`src/rtl/instruction_fetch_unit.sv`:
```
// Instruction fetch front end: PC register, imem req/ack handshake, and a one-cycle
// execute strobe to the single-cycle 16-bit datapath with sticky fault detection.
module instruction_fetch_unit #(
    parameter logic [15:0] RESET_PC = 16'h0000,
    parameter int unsigned TIMEOUT  = 15
) (
    input  logic        Clock,
    input  logic        Reset_n,
    input  logic        Start,
    input  logic        Halt,
    output logic        imem_req,
    output logic [15:0] imem_addr,
    input  logic        imem_ack,
    input  logic [15:0] imem_rdata,
    output logic [15:0] PC,
    output logic [15:0] Instruction,
    output logic        InstrValid,
    input  logic [15:0] pc_next,
    output logic        Fault,
    output logic [15:0] Retired
);

    typedef enum logic [1:0] {
        ST_IDLE,
        ST_REQ,
        ST_EXEC,
        ST_FAULT
    } state_t;

    localparam logic [15:0] TMO_LAST = (TIMEOUT == 0) ? 16'd0 : 16'(TIMEOUT - 1);

    state_t      state_q, state_d;
    logic [15:0] pc_q, pc_d;
    logic [15:0] instr_q, instr_d;
    logic [15:0] retired_q, retired_d;
    logic [15:0] tmo_q, tmo_d;
    logic        halt_seen_q, halt_seen_d;

    always_ff @(posedge Clock or negedge Reset_n) begin
        if (!Reset_n) begin
            state_q     <= ST_IDLE;
            pc_q        <= RESET_PC;
            instr_q     <= '0;
            retired_q   <= '0;
            tmo_q       <= '0;
            halt_seen_q <= 1'b0;
        end else begin
            state_q     <= state_d;
            pc_q        <= pc_d;
            instr_q     <= instr_d;
            retired_q   <= retired_d;
            tmo_q       <= tmo_d;
            halt_seen_q <= halt_seen_d;
        end
    end

    always_comb begin
        state_d     = state_q;
        pc_d        = pc_q;
        instr_d     = instr_q;
        retired_d   = retired_q;
        tmo_d       = tmo_q;
        halt_seen_d = halt_seen_q;

        case (state_q)
            ST_IDLE: begin
                if (Start && !Halt) begin
                    state_d     = ST_REQ;
                    tmo_d       = '0;
                    halt_seen_d = 1'b0;
                end
            end
            ST_REQ: begin
                halt_seen_d = halt_seen_q | Halt;
                if (imem_ack) begin
                    instr_d = imem_rdata;
                    state_d = ST_EXEC;
                end else if ((TIMEOUT != 0) && (tmo_q == TMO_LAST)) begin
                    state_d = ST_FAULT;
                end else begin
                    tmo_d = tmo_q + 16'd1;
                end
            end
            ST_EXEC: begin
                retired_d = retired_q + 16'd1;
                if (pc_next[0]) begin
                    state_d = ST_FAULT;
                end else begin
                    pc_d = pc_next;
                    // Halt seen this cycle counts too, since it is still "since REQ entry".
                    if (halt_seen_q || Halt) begin
                        state_d = ST_IDLE;
                    end else begin
                        state_d     = ST_REQ;
                        tmo_d       = '0;
                        halt_seen_d = 1'b0;
                    end
                end
            end
            ST_FAULT: begin
                state_d = ST_FAULT;
            end
            default: begin
                state_d = ST_FAULT;
            end
        endcase
    end

    assign imem_req    = (state_q == ST_REQ);
    assign imem_addr   = pc_q;
    assign PC          = pc_q;
    assign Instruction = instr_q;
    assign InstrValid  = (state_q == ST_EXEC);
    assign Fault       = (state_q == ST_FAULT);
    assign Retired     = retired_q;

endmodule
```
`config.mk`:
```
export PLATFORM = ihp-sg13g2
export DESIGN_NAME = instruction_fetch_unit
export DESIGN_NICKNAME = d
export VERILOG_FILES = /design/src/rtl/instruction_fetch_unit.sv
export SDC_FILE = /design/constraint.sdc
export NUM_CORES = 1
export LEC_CHECK = 0
export ABC_CLOCK_PERIOD_IN_PS = 1480
export BUFFER_PORTS_ARGS = -buffer_cell sg13g2_buf_2
export CAP_MARGIN = 10
export CORE_UTILIZATION = 45
export CTS_CLUSTER_DIAMETER = 50
export CTS_CLUSTER_SIZE = 8
export DETAILED_ROUTE_END_ITERATION = 16
export PLACE_DENSITY = 0.75
export SYNTH_ARGS = -nofsm -noshare
export SYNTH_HDL_FRONTEND = slang
export SYNTH_SLANG_ARGS = --single-unit
```
`constraint.sdc`:
```
create_clock -name Clock -period 1.48 [get_ports Clock]
set_clock_uncertainty 0.15 [all_clocks]
set_input_delay 0.074 -clock Clock [delete_from_list [all_inputs] [get_ports Clock]]
set_output_delay 0.074 -clock Clock [all_outputs]
set_load 0.01 [all_outputs]
```
==> impl_results.md <==
- Hpwl dp: 8160 um
- Worst setup margin: 79.8 ps
- Worst R2R End: Instruction[14]
- Final min period: 1400 ps
- Worst Reg2Reg Path Length in Cells: 5
- I/O Buffers: 101
- Die area: 21300 um^2
- Yosys top cell by area: dfrbpq_1
- Yosys warnings: 1
- Hold path start: Retired[14]
- Core area: 12100 um^2
- Synth unique cells: 33
- Largest net degree at the start of global routing: 17
- Clk sinks: 66
- Worst path arrival time: 1460 ps
- Crit. End Element: register
- Synth Cell Area: 5550 um^2
- Worst Tran Pin Value: 266 ps
- Cells after DPL: 364
- Yosys top cell area share: 0.582
- Max Freq: 0.714 GHz
- Wire length on Metal2: 6600 um
- Final setup violating endpoints: 0
- Nets: 470
- DIE WIDTH: 146 um
- Max-fanout violation count: 1
- DR WL Metal4: 309 um
- Via count of the routed design: 2543
- Worst Hold Depth: 1
- Mapped Cells: 263
- XOR/XNOR Fraction of Synth Area: 0.0549
- Num CTS Buffers: 17
- Share of cells above drive strength 1: 0.321
- Tcrit/Tclk final: 0.946
- WL Metal3: 5320 um
- Top Ports: 104
- Clk slew on worst S/H paths: 30 ps
- Largest family of logic cells by synthesized area: simple AND/OR/NAND/NOR gates
- Simple-gate share of the synthesized area: 0.140
- Commonest non-fill, non-tap cells in the layout: buf_2, dfrbpq_1, dlygate4sd3_1, mux2_1
- Max Cap Viol: 0
- Hold Fails Final Rpt: 0
- First-pass iteration count of the detailed router: 4
- Die height: 146 um
- Clock latency reported for the late side of the worst-skew pair: 330 ps
- Mux cell area share after synthesis: 0.111
- Fin. max-slew vios: 0
- Power Dens Cells: 860 nW/um^2
- WS Path Type: reg2reg
- Worst R2R Setup Slack: 80 ps
- H-Tree Depth: 4
- Synth-to-Final Area Change: 36.7%
- Vias in the first global route: 2572
- Clock tree root buffer cell: buf_4
- Outcome: finished, violations left
- Tap Cells: 0
- All-layer global routing usage: 0.0768
- Slew HR: 0.894
- VDD IR max: 0.00655 V
- Failing checks: max-fanout violations
- Total gr overflow: 0
- CTS Buffer Depth: 2
- First-pass GRT wire length: 18200 um
- FF-to-FF Start: state_q[0]
- Place WS: 50.0 ps
- CP Max Fanout: 8
- Complex-gate fraction of the synthesized area: 0.0500
- CTS tree: built
- GP Congestion: 0.542
- Synth Area per Inst: 21.1 um^2
- Antenna diodes: 0
- Row cnt: 29
- WP data required: 1540 ps
- #FFs+latches synth: 66
- Antenna violations before repair: 0
- Final WL: 12200 um
- DRC: 0
- Final non-filler cell total: 445
- Routed WL per cell: 27.5 um
- Leak pwr: 348 nW
- Routed vias/inst: 5.71
- Hold endpoint: Retired[14]
- Hold/Removal Path Class: reg2reg
- Startpoint types: register
- Starting Density: 0.459
- Sequential share of the synthesized area: 0.582
- Synth area leaders: dfrbpq_1, mux2_1, xnor2_1, nand4_1, buf_1
- Drt initial violations: 128
- Commonest non-fill, non-tap cell in the layout: buf_2
- Antenna-violating nets left: 0
-- repair_timing --
item,4_1_cts,5_1_grt
hold buffers,36,0
setup endpoints to repair,0,10
resized for setup,0,5
setup buffers,0,14
endpoints found under the hold margin,49,0
-- registers in the layout, indices dropped and copies added (netlist names) --
name and flops:
Instruction 16, PC 15, Retired 16, halt_seen_q 1, state_q 2, tmo_q 16
-- per-layer routing --
| layer | track usage | part of all wire | vias up |
|---|---|---|---|
| Metal4 | 0.00130 | 0.025 | 0 |
| Metal1 | - | - | 1310 |
| Metal3 | 0.119 | 0.43 | 55 |
| Metal5 | 0 | 0 | - |
| Metal2 | 0.197 | 0.54 | 1178 |
-- how the worst max path moves through the flow --
stage	from	to	slack [ps]
floorplan	state_q[0]	tmo_q[11]	210
global placement	state_q[0]	tmo_q[13]	100
detailed placement	state_q[0]	tmo_q[14]	50
CTS	state_q[0]	tmo_q[14]	30
global route	state_q[0]	tmo_q[8]	-20
finish	state_q[0]	Instruction[14]	80
-- cell usage after synthesis --
library cell / number
a21o_1: 1
a21oi_1: 7
a21oi_2: 4
a221oi_1: 8
and2_1: 8
and3_1: 4
and4_1: 3
buf_1: 19
buf_16: 1
buf_2: 3
buf_4: 2
buf_8: 1
dfrbpq_1: 66
inv_1: 12
inv_2: 1
mux2_1: 34
nand2_1: 6
nand2_2: 2
nand2b_1: 9
nand2b_2: 1
nand3_1: 6
nand3b_1: 3
nand4_1: 17
nor2_1: 13
nor2_2: 1
nor2b_1: 1
nor3_1: 2
nor3_2: 1
nor4_1: 2
o21ai_1: 3
tielo: 1
xnor2_1: 18
xor2_1: 3
-- kinds of logic (layout without fill, tap and decap cells) --
family | count (synthesis) | count (layout)
compound gates | 23 | 23
buf+inv | 39 | 220
other cells | 1 | 2
mux | 34 | 34
flops | 66 | 66
simple gates | 79 | 79
xor+xnor | 21 | 21
-- final cells by class --
cell class	instances	area [um^2]
clock buffer	17	392
sequential	66	3230
tie	2	14.5
timing repair buffer	176	1820
multi-input combinational	157	1980
fill	568	4510
inverter	13	72.6
clock inverter	14	76.2
-- critical path: stages (launching register included) --
cell and delay (ps):
dfrbpq_1 230, buf_1 130, nand3b_1 220, buf_1 150, buf_1 200, mux2_1 190
-- metrics by stage --
stage | utilization | power (mW) | TNS (ps) | area (um^2) | hold WS [ps]
6_report | 0.627 | 6.53 | 0 | 7590 | 143
2_1_floorplan | - | 4.31 | 0 | 5560 | 21.0
4_1_cts | 0.618 | 6.47 | 0 | 7470 | 136
3_3_place_gp | 0.530 | 4.97 | 0 | 6420 | 112
3_5_place_dp | 0.530 | 5.01 | 0 | 6420 | 116
5_1_grt | 0.627 | 6.82 | -31.3 | 7590 | 120
-- where the power goes --
part / internal (mW) / switching [mW]
Clock: 0.841 / 0.526
Combinational: 0.916 / 0.814
Sequential: 3.16 / 0.268
No activity file was read; power rests on OpenSTA's default activity.
